--- config.mk ---
export PLATFORM = asap7
export DESIGN_NAME = rx_huge_pages_addr_mc
export DESIGN_NICKNAME = d
export VERILOG_FILES = /design/src/rtl/rx_hp_pkg.sv /design/src/rtl/rx_hp_regfile.sv /design/src/rtl/rx_huge_pages_addr_mc.sv
export SDC_FILE = /design/constraint.sdc
export NUM_CORES = 1
export LEC_CHECK = 0
export ABC_CLOCK_PERIOD_IN_PS = 1694
export BUFFER_PORTS_ARGS = -buffer_cell BUFx2_ASAP7_75t_R
export CAP_MARGIN = 20
export CORE_MARGIN = 1
export CORE_UTILIZATION = 36
export CORNER = WC
export CTS_BUF_LIST = BUFx4_ASAP7_75t_R BUFx8_ASAP7_75t_R
export DETAILED_ROUTE_END_ITERATION = 10
export HOLD_SLACK_MARGIN = 3.0
export PLACE_DENSITY = 0.58
export SLEW_MARGIN = 40
export SYNTH_ARGS = -nofsm -noshare
export SYNTH_HDL_FRONTEND = slang
export SYNTH_HIERARCHICAL = 1
export SYNTH_MINIMUM_KEEP_SIZE = 0
export SYNTH_SLANG_ARGS = --single-unit
--- constraint.sdc ---
# times in ps, capacitances in fF
create_clock -name trn_clk -period 1694 [get_ports trn_clk]
set_clock_uncertainty 20 [all_clocks]
set_input_delay 84.7 -clock trn_clk [delete_from_list [all_inputs] [get_ports trn_clk]]
set_output_delay 84.7 -clock trn_clk [all_outputs]
set_load 5 [all_outputs]
--- src/rtl/rx_hp_pkg.sv ---
// Shared definitions for the huge-page address snoop: TLP fmt/type codes,
// parser state encoding and the DW byte-swap helper.
package rx_hp_pkg;

    localparam logic [6:0] MWR32_FMT_TYPE = 7'b10_00000;
    localparam logic [6:0] MWR64_FMT_TYPE = 7'b11_00000;

    typedef enum logic [1:0] {
        ST_IDLE  = 2'd0,
        ST_HDR1  = 2'd1,
        ST_DATA  = 2'd2,
        ST_DRAIN = 2'd3
    } rx_state_e;

    // TRN payload arrives in wire (big-endian) byte order; registers hold host order.
    function automatic logic [31:0] dw_swap(input logic [31:0] d);
        return {d[7:0], d[15:8], d[23:16], d[31:24]};
    endfunction

endpackage

--- src/rtl/rx_hp_regfile.sv ---
// Huge-page address and status registers: half-word address writes, unlock
// handling with priority over free, and the unlock overrun pulse.
module rx_hp_regfile
    import rx_hp_pkg::*;
#(
    parameter int NUM_PAGES = 2,
    parameter int PIDX_W    = 1
) (
    input  logic                    clock_i,
    input  logic                    reset_i,
    input  logic                    addrWe_i,
    input  logic [PIDX_W-1:0]       addrPage_i,
    input  logic                    loEn_i,
    input  logic                    hiEn_i,
    input  logic [31:0]             loData_i,
    input  logic [31:0]             hiData_i,
    input  logic                    unlockWe_i,
    input  logic [PIDX_W-1:0]       unlockPage_i,
    input  logic [NUM_PAGES-1:0]    free_i,
    output logic [64*NUM_PAGES-1:0] addr_o,
    output logic [NUM_PAGES-1:0]    status_o,
    output logic [NUM_PAGES-1:0]    overrun_o
);

    logic [64*NUM_PAGES-1:0] addr_q, addr_d;
    logic [NUM_PAGES-1:0]    status_q, status_d;
    logic [NUM_PAGES-1:0]    overrun_q, overrun_d;

    // Free is applied first so that an unlock on the same edge overrides it.
    always_comb begin
        addr_d    = addr_q;
        status_d  = status_q & ~free_i;
        overrun_d = '0;
        for (int i = 0; i < NUM_PAGES; i++) begin
            if (addrWe_i && addrPage_i == PIDX_W'(i)) begin
                if (loEn_i) addr_d[64*i +: 32]    = loData_i;
                if (hiEn_i) addr_d[64*i+32 +: 32] = hiData_i;
            end
            if (unlockWe_i && unlockPage_i == PIDX_W'(i)) begin
                status_d[i]  = 1'b1;
                overrun_d[i] = status_q[i];
            end
        end
    end

    always_ff @(posedge clock_i or posedge reset_i) begin
        if (reset_i) begin
            addr_q    <= '0;
            status_q  <= '0;
            overrun_q <= '0;
        end else begin
            addr_q    <= addr_d;
            status_q  <= status_d;
            overrun_q <= overrun_d;
        end
    end

    assign addr_o    = addr_q;
    assign status_o  = status_q;
    assign overrun_o = overrun_q;

endmodule

--- src/rtl/rx_huge_pages_addr_mc.sv ---
// Passive TRN RX snoop: parses MWr32/MWr64 TLPs hitting one BAR and commits
// huge-page addresses and unlocks at a clean TLP end.
module rx_huge_pages_addr_mc
    import rx_hp_pkg::*;
#(
    parameter int NUM_PAGES      = 2,
    parameter int BAR_IDX        = 2,
    parameter int ADDR_BASE_DW   = 16,
    parameter int UNLOCK_BASE_DW = 24
) (
    input  logic                    trn_clk,
    input  logic                    reset,
    input  logic [63:0]             trn_rd,
    input  logic [7:0]              trn_rrem_n,
    input  logic                    trn_rsof_n,
    input  logic                    trn_reof_n,
    input  logic                    trn_rsrc_rdy_n,
    input  logic                    trn_rsrc_dsc_n,
    input  logic [6:0]              trn_rbar_hit_n,
    input  logic                    trn_rdst_rdy_n,
    output logic [64*NUM_PAGES-1:0] huge_page_addr,
    output logic [NUM_PAGES-1:0]    huge_page_status,
    input  logic [NUM_PAGES-1:0]    huge_page_free,
    output logic [NUM_PAGES-1:0]    unlock_overrun
);

    localparam int PIDX_W = (NUM_PAGES > 1) ? $clog2(NUM_PAGES) : 1;
    localparam logic [6:0] ADDR_LO    = 7'(ADDR_BASE_DW);
    localparam logic [6:0] ADDR_END   = 7'(ADDR_BASE_DW + 2 * NUM_PAGES);
    localparam logic [6:0] UNLOCK_LO  = 7'(UNLOCK_BASE_DW);
    localparam logic [6:0] UNLOCK_END = 7'(UNLOCK_BASE_DW + NUM_PAGES);

    rx_state_e   state_q, state_d;
    logic        is64_q, is64_d;
    logic [9:0]  len_q, len_d;
    logic [3:0]  fbe_q, fbe_d;
    logic [3:0]  lbe_q, lbe_d;
    logic [5:0]  offset_q, offset_d;
    logic [31:0] data0_q, data0_d;

    logic        beat, sof, eof, barHit, isMwr;
    logic [5:0]  hdrOffset;
    logic        atEnd, lenOne, lenTwo, shapeOk, commit;
    logic [5:0]  commitOffset;
    logic [31:0] commitD0, commitD1;
    logic [6:0]  off7, addrRel, unlockRel;
    logic        inAddr, inUnlock, addrHi;
    logic        addrWe, loEn, hiEn, unlockWe;
    logic [31:0] loData, hiData;
    logic        unusedBits;

    assign beat      = !trn_rsrc_rdy_n && !trn_rdst_rdy_n;
    assign sof       = beat && !trn_rsof_n;
    assign eof       = beat && !trn_reof_n;
    assign barHit    = !trn_rbar_hit_n[BAR_IDX];
    assign isMwr     = (trn_rd[62:56] == MWR32_FMT_TYPE) || (trn_rd[62:56] == MWR64_FMT_TYPE);
    assign hdrOffset = is64_q ? trn_rd[7:2] : trn_rd[39:34];

    // A sof+eof beat is a header-only TLP: never a write we accept, so stay idle.
    always_comb begin
        state_d  = state_q;
        is64_d   = is64_q;
        len_d    = len_q;
        fbe_d    = fbe_q;
        lbe_d    = lbe_q;
        offset_d = offset_q;
        data0_d  = data0_q;
        case (state_q)
            ST_IDLE: begin
                if (sof) begin
                    is64_d = trn_rd[61];
                    len_d  = trn_rd[41:32];
                    fbe_d  = trn_rd[3:0];
                    lbe_d  = trn_rd[7:4];
                    if (!eof) state_d = (barHit && isMwr) ? ST_HDR1 : ST_DRAIN;
                end
            end
            ST_HDR1: begin
                if (beat) begin
                    offset_d = hdrOffset;
                    data0_d  = dw_swap(trn_rd[31:0]);
                    state_d  = eof ? ST_IDLE : ST_DATA;
                end
            end
            ST_DATA: begin
                if (beat) state_d = eof ? ST_IDLE : ST_DRAIN;
            end
            ST_DRAIN: begin
                if (eof) state_d = ST_IDLE;
            end
            default: state_d = ST_IDLE;
        endcase
    end

    always_ff @(posedge trn_clk or posedge reset) begin
        if (reset) begin
            state_q  <= ST_IDLE;
            is64_q   <= 1'b0;
            len_q    <= '0;
            fbe_q    <= '0;
            lbe_q    <= '0;
            offset_q <= '0;
            data0_q  <= '0;
        end else begin
            state_q  <= state_d;
            is64_q   <= is64_d;
            len_q    <= len_d;
            fbe_q    <= fbe_d;
            lbe_q    <= lbe_d;
            offset_q <= offset_d;
            data0_q  <= data0_d;
        end
    end

    // The eof beat only counts when it lands in the phase the length implies.
    always_comb begin
        atEnd        = 1'b0;
        commitOffset = offset_q;
        commitD0     = is64_q ? dw_swap(trn_rd[63:32]) : data0_q;
        commitD1     = is64_q ? dw_swap(trn_rd[31:0]) : dw_swap(trn_rd[63:32]);
        if (state_q == ST_HDR1) begin
            atEnd        = eof && !is64_q && (len_q == 10'd1);
            commitOffset = hdrOffset;
            commitD0     = dw_swap(trn_rd[31:0]);
        end else if (state_q == ST_DATA) begin
            atEnd = eof && (is64_q || len_q == 10'd2);
        end
    end

    assign lenOne  = (len_q == 10'd1);
    assign lenTwo  = (len_q == 10'd2);
    assign shapeOk = (lenOne && fbe_q == 4'hF && lbe_q == 4'h0) ||
                     (lenTwo && fbe_q == 4'hF && lbe_q == 4'hF);
    assign commit  = atEnd && trn_rsrc_dsc_n && shapeOk;

    assign off7      = {1'b0, commitOffset};
    assign addrRel   = off7 - ADDR_LO;
    assign unlockRel = off7 - UNLOCK_LO;
    assign inAddr    = (off7 >= ADDR_LO) && (off7 < ADDR_END);
    assign inUnlock  = (off7 >= UNLOCK_LO) && (off7 < UNLOCK_END);
    assign addrHi    = addrRel[0];

    // Two-DW writes must start at a lo DW so both halves land in one page.
    assign addrWe   = commit && inAddr && (lenOne || !addrHi);
    assign loEn     = !addrHi;
    assign hiEn     = addrHi || lenTwo;
    assign loData   = commitD0;
    assign hiData   = lenTwo ? commitD1 : commitD0;
    assign unlockWe = commit && inUnlock && lenOne;

    rx_hp_regfile #(
        .NUM_PAGES (NUM_PAGES),
        .PIDX_W    (PIDX_W)
    ) u_regfile (
        .clock_i      (trn_clk),
        .reset_i      (reset),
        .addrWe_i     (addrWe),
        .addrPage_i   (addrRel[PIDX_W:1]),
        .loEn_i       (loEn),
        .hiEn_i       (hiEn),
        .loData_i     (loData),
        .hiData_i     (hiData),
        .unlockWe_i   (unlockWe),
        .unlockPage_i (unlockRel[PIDX_W-1:0]),
        .free_i       (huge_page_free),
        .addr_o       (huge_page_addr),
        .status_o     (huge_page_status),
        .overrun_o    (unlock_overrun)
    );

    assign unusedBits = ^{trn_rrem_n, trn_rd, trn_rbar_hit_n, addrRel, unlockRel};

endmodule

# Yosys cells after proc, flatten, opt, wreduce, memory -nomap -nowiden
# Cells that the tools add are included.
[classes]
n_addsub = 2
n_bitwise = 5
order_cmp = 4
n_mux = 21
eq_ne = 14
n_reduce_logical = 44
[ops]
columns = ["operator", "count"]
rows = [
  ["32-bit two-way mux", 4],
  ["1-bit logical AND", 23],
  ["2-bit two-way mux", 8],
  ["7-bit == test, second input constant", 2],
  ["6-bit by 5-bit >= comparator with 1-bit output, second input constant", 2],
  ["6-bit by 5-bit < comparator with 1-bit output, second input constant", 2],
  ["6-bit two-way mux", 2],
  ["2-bit AND reduction", 6],
  ["10-bit by 1-bit == test with 1-bit output, second input constant", 1],
  ["10-bit by 2-bit == test with 1-bit output, second input constant", 1],
  ["2-bit inequality test, second input constant", 5],
  ["4-bit == test, second input constant", 2],
  ["2-bit case mux with 4 select lines", 1],
  ["1-bit logical NOT", 7],
  ["1-bit two-way mux", 6],
  ["1-bit logical OR", 5],
  ["5-bit AND reduction", 1],
  ["2-bit == test, second input constant", 2],
  ["4-bit logical NOT", 1],
  ["1-bit NOT", 3],
  ["2-bit AND", 1],
  ["2-bit by 1-bit == test with 1-bit output, second input constant", 1],
  ["2-bit logical NOT", 1],
  ["2-bit NOT", 1],
  ["2 further kinds", 2],
]
[word_totals]
inputBits = 88
out_inout_bits = 132
register_bits = 191

# Depth between registers and ports, before layout
# Gate-level depths: netlist of the first run.
[depth]
depth_word = 12
ltp_mapped = 11

# Hierarchy
# The synthesis of the first run kept the hierarchy.
[by_module_without_submodules]
columns = ["module", "cells_each", "area_each_um2", "instances"]
rows = [
  ["rx_hp_regfile", 567, 85.118, 1],
  ["rx_huge_pages_addr_mc", 524, 64.516, 1],
]

# Worst setup path before layout of the first run
# OpenSTA, ideal clock, no wires.
[synth_timing]
path_type = "reg-to-reg"
from = "register state_q[0]"
to = "register u_regfile.addr_q[32] (netlist: u_regfile/addr_o[32])"
period_less_slack_ps = 601.2
path_stages_with_launch = 11
required_ps = 1639.4
slack_ps = 1092.8
arrival_ps = 546.5
n_path_buf = 2
path_cell_list = "DFFASRHQNx1 -> INVx2 -> NAND2x2 -> BUFx2 -> OAI21x1 -> OR2x2 -> AND4x2 -> NAND2x2 -> NOR2x1 -> BUFx6f -> OA21x2"
[synth_via]
elab_chain_len = 9
word_cells_on_any_way = 21
[synth_lines]
columns = ["element", "line_no", "source"]
rows = [
  ["start, declared", "rx_huge_pages_addr_mc.sv:33", "rx_state_e state_q, state_d;"],
  ["start signal, assigned", "rx_huge_pages_addr_mc.sv:105", "state_q <= state_d;"],
  ["parallel branches: the longest is 6 deep, another holds 6-bit by 5-bit >= comparator with 1-bit output", "-", ""],
  ["1-bit logical AND (*)", "rx_huge_pages_addr_mc.sv:144", "assign addrWe = commit && inAddr && (lenOne || !addrHi);"],
  ["via addrWe", "rx_huge_pages_addr_mc.sv:48", "logic addrWe, loEn, hiEn, unlockWe;"],
  ["1-bit logical AND (*)", "rx_hp_regfile.sv:35", "if (addrWe_i && addrPage_i == PIDX_W'(i)) begin"],
  ["2-bit AND reduction (no line) (*)", "-", ""],
  ["end signal, assigned", "rx_hp_regfile.sv:52", "addr_q <= addr_d;"],
  ["end, declared", "rx_hp_regfile.sv:25", "logic [64*NUM_PAGES-1:0] addr_q, addr_d;"],
]
# Mark *: on every way through the listed nets, which the timed path passes.
# A chain may end at the register's enable or synchronous reset.

# Worst setup path in the final report of the first run
[layout_timing]
from = "register is64_q"
to = "register u_regfile.addr_q[70] (netlist: u_regfile/addr_o[70])"
[layout_via]
word_cells_on_any_way = 24
[layout_lines]
columns = ["element", "line_no", "source"]
rows = [
  ["start, declared", "rx_huge_pages_addr_mc.sv:34", "logic is64_q, is64_d;"],
  ["start signal, assigned", "rx_huge_pages_addr_mc.sv:106", "is64_q <= is64_d;"],
  ["6-bit two-way mux", "rx_huge_pages_addr_mc.sv:57", "assign hdrOffset = is64_q ? trn_rd[7:2] : trn_rd[39:34];"],
  ["6-bit two-way mux", "rx_huge_pages_addr_mc.sv:121", "if (state_q == ST_HDR1) begin"],
  ["2-bit by 1-bit subtractor with 2-bit output", "rx_huge_pages_addr_mc.sv:137", "assign addrRel = off7 - ADDR_LO;"],
  ["via addrRel[1]", "rx_huge_pages_addr_mc.sv:46", "logic [6:0] off7, addrRel, unlockRel;"],
  ["1-bit logical AND", "rx_hp_regfile.sv:35", ""],
  ["2-bit AND reduction (no line)", "-", ""],
]
# The timed path passes the listed nets, and every way through them passes these cells.

==> out/qor.csv, run 1 <==
metric,value,unit
crit share post-route,0.514,
core area,412,um^2
CTS Buf Count,17,
CTS root buffer,BUFx4,
final std cells w/o fill,1732,
Setup Viol. Count Final,0,
"commonest non-fill, non-tap cell in the layout",BUFx2,
syn avg cell area,0.137,um^2
worst slack at placement,837,ps
RSZ-0062 raised after global routing,no,
DP HPWL,2890,um
CP Capture Type,flip-flop,
clk slew on worst S/H paths,30,ps
routability cong.,0.581,
Routed WL,3850,um
Netlist cell types,32,
hold_buf cts,93,
M3 wire len,1740,um
synth warn,33,
post-synthesis register bit count,191,
Mapped Cells,1091,
GR Overflow Total,0,
Port-buffer cells,205,
full die area,501,um^2
Leak,2160,nW
maximum clock rate,1150,MHz
GRT Total Usage,0.0934,
DP Area,177,um^2
M4 WL post-DR,296,um
WL M2,1680,um
number of top-level pins,220,
"Max FO, Critical Path",56,
crit path kind,flip-flop to flip-flop,
DRC viols,0,
Syn Std Cell Area,150,um^2
routed vias,11540,
n_diodes,0,
post-layout net count,1658,
setup repair bufs after CTS,0,
WP data arrival,942,ps
H-tree levels,4,
First-pass DRT Iterations,4,
clk sinks,191,
worst skew pair latency,123,ps
share of layout cells above drive strength 1,0.435,
CP startpoint kind,flip-flop,
Worst Path Required,1765,ps
sequential area share after synthesis,0.484,
# rows,75,
CTS max path bufs,2,
final hold violation count,0,
Fin Setup TNS,0,ps
most frequent cells in the layout,"306 x BUFx2, 197 x OA21x2, 191 x DFFASRHQNx1, 191 x TIEHIx1, 173 x INVx1",
top cell type's share of synthesized area,0.484,
Chip Height,22.4,um
VDD IR max,487,uV
Die Wd,22.4,um
Final WS setup,824,ps
final instance area,189,um^2
Area contributors post-synth,"DFFASRHQNx1 48%, OA21x2 13%, NAND2x1 9.3%",
WHS,19.1,ps
largest net degree at the start of global routing,57,
Final min period,870,ps
TritonCTS clock tree,built,
DR iter-0 viols,197,
fin. max-slew vios,0,
outcome,"complete, no violations",
placed insts,1604,
Layout area overhead,26.2,%
routed length per instance,2.22,um
initial core utilization,0.363,
post-cts resize count,0,
max cap viols,0,
Antenna Nets Post-Route,0,
HP Class,input port to flip-flop,
Via-to-Cell Ratio,6.66,
slew at the pin with the worst max-slew slack,180,ps
Slew HR,0.437,
pwr/cell area,1490,mW/mm^2
vias in the first global route,10313,
first-pass GRT wire length,5870,um
dominant cell type by area after synthesis,DFFASRHQNx1,
==> cell usage after synthesis (all sizes together) <==
cell and count:
AOI211 1, BUF 72, OR5 1, AO32 1, OR3 68, TIEHI 2, AND3 4, NAND2 162
OR2 9, INV 178, AND4 8, OR4 4, AO21 65, AOI21 24, AO22 2, AND2 53
AND5 1, NAND3 3, OAI21 4, DFFASRHQN 191, OA211 36, NOR2 5, OA21 197
==> stage by stage <==
stage | power, mW | util
final | 0.281 | 0.458
after global routing | 0.291 | 0.458
after CTS | 0.282 | 0.457
after detailed placement | 0.210 | 0.430
after global placement | 0.205 | 0.417
after floorplan | 0.193 | -
==> registers in the layout, indices dropped and copies added, names as in the netlist <==
register             count
is64_q                   1
state_q                  2
offset_q                 6
fbe_q                    4
len_q                   10
data0_q                 32
u_regfile/overrun_o      2
u_regfile/status_o       2
u_regfile/addr_o       128
lbe_q                    4
==> worst max-delay path: stages (launching register included) <==
cell and delay, ps:
DFFASRHQNx1 112, BUFx5 86, AND2x2 56, AO21x1 43
NOR2x1 18, AO21x1 42, INVx3 45, BUFx12 61
BUFx2 79, NAND3x2 59, BUFx6f 46, BUFx3 83
OA21x2 59
==> cell families after synthesis <==
family	Yosys count	share of synthesized area
other	2	0.000585
flip-flops	191	0.484
buffers and inverters	250	0.0955
AO/OA/AOI/OAI	330	0.226
AND/OR/NAND/NOR	318	0.194
==> per-layer routing <==
metal	up-vias	share of wire	global-route usage
M1	4272	-	-
M2	6464	0.44	0.239
M3	658	0.45	0.170
M4	146	0.077	0.0264
M5	0	0.034	0.0269
M6	0	0	0
M7	-	0	0
==> report_power, final <==
part	switching [mW]	total, mW	leakage [nW]	internal, mW
Sequential	0.00920	0.109	480	0.0997
Combinational	0.0542	0.102	1610	0.0465
Clock	0.0389	0.0693	74.6	0.0304
==> worst paths after layout <==
check,cells past startpoint,from,end,slack [ps]
setup / recovery,12,is64_q,u_regfile/addr_o[70],824
hold / removal,3,trn_rsrc_rdy_n,state_q[0],19
setup reg to reg,12,is64_q,u_regfile/addr_o[70],824
hold reg to reg,2,u_regfile/status_o[0],u_regfile/overrun_o[0],67
max in group asynchronous,7,reset,u_regfile/addr_o[39],1432
min in group asynchronous,4,reset,data0_q[9],28
==> area by class of cell <==
type | count | area (um^2)
clock buffers | 19 | 3.11
clock inverters | 12 | 1.47
fillers | 2210 | 223
inverters | 178 | 7.95
multi-input cells | 648 | 62.9
flip-flops and latches | 191 | 72.4
well taps | 150 | 4.37
tie cells | 191 | 8.35
repair buffers | 343 | 28.4
No activity file was read; power rests on OpenSTA's default activity.
==> run 2: changes to the inputs <==
--- a/config.mk
+++ b/config.mk
@@ -5,7 +5,7 @@
 export SDC_FILE = /design/constraint.sdc
 export NUM_CORES = 1
 export LEC_CHECK = 0
-export ABC_CLOCK_PERIOD_IN_PS = 1694
+export ABC_CLOCK_PERIOD_IN_PS = 880
 export BUFFER_PORTS_ARGS = -buffer_cell BUFx2_ASAP7_75t_R
 export CAP_MARGIN = 20
 export CORE_MARGIN = 1
==> constraint.sdc (replaced) <==
# times in ps, capacitances in fF
create_clock -name trn_clk -period 880 [get_ports trn_clk]
set_clock_uncertainty 20 [all_clocks]
set_input_delay 44 -clock trn_clk [delete_from_list [all_inputs] [get_ports trn_clk]]
set_output_delay 44 -clock trn_clk [all_outputs]
set_load 5 [all_outputs]
==> out/qor.csv, run 2 (same netlist as run 1, synthesis figures left out) <==
metric,value,unit,change
n_diodes,0,,unchanged
First-pass DRT Iterations,4,,unchanged
Fillers,2279,,+3.1%
routed vias,11838,,+2.6%
"Cell Chain, Critical Path",BUFx2 -> AND2x2 -> AO21x1 -> OAI21x1 -> OR2x2 -> AND4x2 -> NAND3x2 -> BUFx6f -> BUFx16f -> NAND2x1 -> OA21x2,,
max incr delay on CP,146,ps,+33 ps
clk sinks,191,,unchanged
share of layout cells above drive strength 1,0.465,,+0.0298
Setup Viol. Count Final,0,,unchanged
CP max stage cell,DFFASRHQNx1,,
max cap viols,0,,unchanged
"commonest non-fill, non-tap cell in the layout",BUFx2,,
DR iter-0 viols,248,,+26%
maximum clock rate,1400,MHz,+22%
slew at the pin with the worst max-slew slack,171,ps,-9.18 ps
Flop pwr share,0.374,,-0.015
RSZ-0062 raised after global routing,no,,
number of top-level pins,220,,unchanged
CTS root buffer,BUFx4,,
DP HPWL,2810,um,-2.7%
pwr/cell area,2890,mW/mm^2,+94%
worst skew pair latency,124,ps,about the same
M3 wire len,1850,um,+6.6%
Port-buffer cells,205,,unchanged
crit share post-route,0.809,,+0.295
worst slack at placement,181,ps,-656 ps
combinational share of power,0.374,,+0.010
Fin Setup TNS,0,ps,unchanged
Via-to-Cell Ratio,6.50,,-2.4%
clk slew on worst S/H paths,30,ps,about the same
"Max FO, Critical Path",34,,-39%
GRT Total Usage,0.0959,,+0.00245
HP Class,input port to flip-flop,,
DRC viols,0,,unchanged
Chip Height,22.4,um,unchanged
WP data arrival,783,ps,-159 ps
# rows,75,,unchanged
fin. max-slew vios,0,,unchanged
WL M2,1660,um,-1.5%
final hold violation count,0,,unchanged
Antenna Nets Post-Route,0,,unchanged
Layout area overhead,30.2,%,
max FFs per register,128,,unchanged
Worst Path Required,951,ps,-814 ps
outcome,"complete, no violations",,
core area,412,um^2,unchanged
TritonCTS clock tree,built,,
vias in the first global route,10804,,+4.8%
M4 WL post-DR,323,um,+9.1%
CTS Buf Count,17,,unchanged
CTS max path bufs,2,,unchanged
Clk pwr share,0.252,,+0.005
H-tree levels,4,,unchanged
routed length per instance,2.18,um,-1.9%
setup repair bufs after CTS,0,,unchanged
Final min period,712,ps,-158 ps
crit path kind,flip-flop to flip-flop,,
full die area,501,um^2,unchanged
Routed WL,3970,um,+3.1%
Slew HR,0.465,,+0.0287
CP Capture Type,flip-flop,,
CP startpoint kind,flip-flop,,
post-layout net count,1745,,+5.2%
Pint,0.360,mW,+100%
initial core utilization,0.363,,unchanged
Sw Ratio,0.357,,-0.00704
Final WS setup,168,ps,-656 ps
VDD IR max,967,uV,+99%
routability cong.,0.580,,about the same
total power,0.563,mW,+100%
GR Overflow Total,0,,unchanged
net load switching power,0.201,mW,+97%
most frequent cells in the layout,"401 x BUFx2, 197 x OA21x2, 191 x DFFASRHQNx1, 191 x TIEHIx1, 173 x INVx1",,
Die Wd,22.4,um,unchanged
first-pass GRT wire length,6020,um,+2.6%
largest net degree at the start of global routing,77,,+35%
Leak,2240,nW,+3.3%
-- run 2: cell count changes in the layout (fill, tap and decap cells not counted), sizes merged --
| cell | before | now |
|---|---|---|
| BUF | 362 | 452 |
| INV | 188 | 187 |
| CKINVDC | 2 | 1 |
-- run 2: cell type report --
| class | instances | area [um^2] | share of cell area |
|---|---|---|---|
| Timing Repair Buffer | 430 | 34.1 | 0.175 |
| Clock inverter | 10 | 1.17 | 0.00599 |
| Sequential cell | 191 | 72.4 | 0.372 |
| Inverter | 178 | 7.95 | 0.0408 |
| Tap cell | 150 | 4.37 | 0.0224 |
| Multi-Input combinational cell | 648 | 62.9 | 0.323 |
| Clock buffer | 22 | 3.63 | 0.0186 |
| Tie cell | 191 | 8.35 | 0.0429 |
-- run 2: through the flow --
stage / utilization / instances / cell area, um^2 / hold WS (ps)
after global placement: 0.419 / 1585 / 173 / 65.7
after floorplan: - / 1280 / 158 / 38.8
final: 0.473 / 1820 / 195 / 16.8
after CTS: 0.467 / 1808 / 193 / 3.40
after detailed placement: 0.424 / 1596 / 175 / 39.4
after global routing: 0.473 / 1820 / 195 / 5.73
-- run 2: metal layers --
metal | track usage | share of wire
M3 | 0.179 | 0.47
M5 | 0.0280 | 0.034
M7 | 0 | 0
M2 | 0.242 | 0.42
M6 | 0 | 0
M4 | 0.0240 | 0.081
-- run 2: path summary, 6_finish.rpt --
kind | startpoint | end | slack [ps] | depth (start not counted)
worst max-delay path | is64_q | u_regfile/addr_o[97] | 168 | 11
worst min-delay path | trn_rd[17] | data0_q[9] | 17 | 5
worst max register to register | is64_q | u_regfile/addr_o[97] | 168 | 11
worst min register to register | u_regfile/status_o[0] | u_regfile/overrun_o[0] | 69 | 2
max in group asynchronous | reset | offset_q[0] | 624 | 7
min in group asynchronous | reset | u_regfile/addr_o[70] | 38 | 7
-- run 2: power groups by stage --
stage | Combinational [mW] | Sequential, mW | Clock [mW]
after floorplan | 0.157 | 0.213 | 0
after global placement | 0.180 | 0.215 | 0
after detailed placement | 0.183 | 0.215 | 0
after CTS | 0.208 | 0.211 | 0.145
after global routing | 0.222 | 0.213 | 0.150
final | 0.211 | 0.211 | 0.142
-- run 2: critical path: cells and delay by family, from the launching register on --
| kind | cells | cell delay [ps] |
|---|---|---|
| and+or+nand+nor | 5 | 209 |
| AOI/OAI and AO/OA | 3 | 101 |
| DFF | 1 | 146 |
| buffers and inverters | 3 | 183 |
-- run 2: timing repair --
action,4_1_cts,5_1_grt
endpoints found under the hold margin,182,1
hold buffers,180,1
resized for setup,0,0
==> run 3: changes to the inputs <==
--- a/config.mk
+++ b/config.mk
@@ -5,7 +5,7 @@
 export SDC_FILE = /design/constraint.sdc
 export NUM_CORES = 1
 export LEC_CHECK = 0
-export ABC_CLOCK_PERIOD_IN_PS = 880
+export ABC_CLOCK_PERIOD_IN_PS = 590
 export BUFFER_PORTS_ARGS = -buffer_cell BUFx2_ASAP7_75t_R
 export CAP_MARGIN = 20
 export CORE_MARGIN = 1
@@ -14,7 +14,7 @@
 export CTS_BUF_LIST = BUFx4_ASAP7_75t_R BUFx8_ASAP7_75t_R
 export DETAILED_ROUTE_END_ITERATION = 10
 export HOLD_SLACK_MARGIN = 3.0
-export PLACE_DENSITY = 0.58
+export PLACE_DENSITY = 0.6
 export SLEW_MARGIN = 40
 export SYNTH_ARGS = -nofsm -noshare
 export SYNTH_HDL_FRONTEND = slang
==> constraint.sdc (replaced) <==
# times in ps, capacitances in fF
create_clock -name trn_clk -period 590 [get_ports trn_clk]
set_clock_uncertainty 20 [all_clocks]
set_input_delay 29.5 -clock trn_clk [delete_from_list [all_inputs] [get_ports trn_clk]]
set_output_delay 29.5 -clock trn_clk [all_outputs]
set_load 5 [all_outputs]
==> out/qor.csv, run 3 (same netlist as run 1, synthesis figures left out) <==
metric,value,unit,change
outcome,"complete, no violations",,
r2r setup slk,5,ps,-163 ps
"commonest non-fill, non-tap cell in the layout",BUFx2,,
Layout area overhead,33.0,%,
max cap viols,0,,unchanged
max FFs per register,128,,unchanged
slew at the pin with the worst max-slew slack,175,ps,+4.35 ps
Leak,2290,nW,+2.6%
"Cell Chain, Critical Path",AND4x2 -> AND4x2 -> OR2x2 -> AO32x2 -> AND4x2 -> NAND3x2 -> BUFx10 -> NAND2x1 -> OA21x2,,
HP Class,input port to flip-flop,,
H-tree levels,4,,unchanged
WP data arrival,655,ps,-128 ps
initial core utilization,0.363,,unchanged
clk sinks,191,,unchanged
CTS max path bufs,2,,unchanged
TritonCTS clock tree,built,,
Final WS setup,5.39,ps,-163 ps
Worst Path Buf+Inv,1,,-2
M3 wire len,1860,um,+0.59%
Die Wd,22.4,um,unchanged
cell mode on critical path,AND4x2,,
full die area,501,um^2,unchanged
maximum clock rate,1710,MHz,+22%
worst slack at placement,7.38,ps,-173 ps
Worst Path Required,661,ps,-290 ps
Chip Height,22.4,um,unchanged
clk slew on worst S/H paths,30,ps,about the same
share of layout cells above drive strength 1,0.486,,+0.0218
Slew HR,0.452,,-0.0136
core area,412,um^2,unchanged
Final min period,585,ps,-127 ps
post-layout net count,1815,,+4.0%
Hold Path Depth,6,,+1
vias in the first global route,11091,,+2.7%
First-pass DRT Iterations,4,,unchanged
final std cells w/o fill,1889,,+3.8%
first-pass GRT wire length,6120,um,+1.6%
DP Area,177,um^2,+1.1%
GR Overflow Total,0,,unchanged
DP HPWL,2840,um,+0.96%
# rows,75,,unchanged
CP startpoint kind,flip-flop,,
largest net degree at the start of global routing,68,,-12%
worst skew pair latency,123,ps,about the same
final instance area,199,um^2,+2.1%
placed insts,1625,,+1.8%
Setup Viol. Count Final,0,,unchanged
CP max stage cell,DFFASRHQNx1,,
crit path kind,flip-flop to flip-flop,,
number of top-level pins,220,,unchanged
Port-buffer cells,205,,unchanged
crit share post-route,0.991,,+0.182
fin. max-slew vios,0,,unchanged
RSZ-0062 raised after global routing,yes,,
CTS Buf Count,17,,unchanged
CP Capture Type,flip-flop,,
M4 WL post-DR,342,um,+5.9%
worst reg-to-reg path cell count,9,,-2
GRT Total Usage,0.0966,,+0.000694
routed length per instance,2.12,um,-2.8%
WHS,13.0,ps,-3.80 ps
pwr/cell area,4230,mW/mm^2,+46%
max incr delay on CP,95,ps,-51 ps
CTS root buffer,BUFx4,,
VDD IR max,1880,uV,+95%
cell family with most CP delay,simple AND/OR/NAND/NOR gates,,
Routed WL,4000,um,+0.86%
DRC viols,0,,unchanged
n_diodes,0,,unchanged
Antenna Nets Post-Route,0,,unchanged
routed vias,12341,,+4.2%
Via-to-Cell Ratio,6.53,,+0.44%
routability cong.,0.577,,-0.55%
WL M2,1670,um,+0.79%
Fin Setup TNS,0,ps,unchanged
Fillers,2190,,-3.9%
critical path depth,9,,-2
most frequent cells in the layout,"471 x BUFx2, 197 x OA21x2, 191 x DFFASRHQNx1, 191 x TIEHIx1, 173 x INVx1",,
final hold violation count,0,,unchanged
DR iter-0 viols,232,,-6.5%
"Max FO, Critical Path",28,,-18%
[run 3: cell types whose count changed in the layout (fill, tap and decap cells not counted), sizes merged]
cell	delta
BUF	+69
INV	+1
CKINVDC	-1
[run 3: metal layers]
metal  up-vias  share of wire  track usage
M1        4586              -            -
M2        6875           0.42        0.245
M3         738           0.47        0.182
M4         142          0.085       0.0236
M5           0          0.031       0.0255
M6           0              0            0
M7           -              0            0
[run 3: metrics by stage]
step	util	total power [mW]
CTS	0.477	0.838
global placement	0.428	0.601
floorplan	-	0.551
finish	0.483	0.842
global route	0.483	0.873
detailed placement	0.428	0.603
[run 3: worst paths after layout]
path,end,startpoint
worst max-delay path,u_regfile/addr_o[79],len_q[8]
worst min-delay path,u_regfile/addr_o[73],trn_rd[49]
worst max register to register,u_regfile/addr_o[79],len_q[8]
worst min register to register,u_regfile/overrun_o[1],u_regfile/status_o[1]
max in group asynchronous,data0_q[22],reset
min in group asynchronous,data0_q[4],reset
[run 3: final cells by class]
type	count	area, um^2	area share
inverter	178	7.99	0.0401
tie	191	8.35	0.0420
timing repair buffer	500	38.9	0.195
tap	150	4.37	0.0220
sequential	191	72.4	0.364
clock buffer	21	3.31	0.0166
multi-input combinational	648	62.9	0.316
clock inverter	10	0.802	0.00403
[run 3: power breakdown]
group          total [mW]  switching (mW)  internal (mW)
combinational       0.334           0.168          0.164
clock               0.196           0.107         0.0895
sequential          0.311          0.0245          0.286
total               0.842           0.300          0.540
[run 3: worst reg2reg max path: cells and delay by family, from the launching register on]
family                 cells  stage delay (ps)
AOI/OAI and AO/OA          2               79
DFF                        1               95
and+or+nand+nor            6              307
buffers and inverters      1               52
[run 3: repair_timing]
item | CTS | global route
endpoints found under the setup margin | 0 | 125
endpoints found under the hold margin | 252 | 10
hold buffers | 216 | 7
setup buffers | 0 | 6
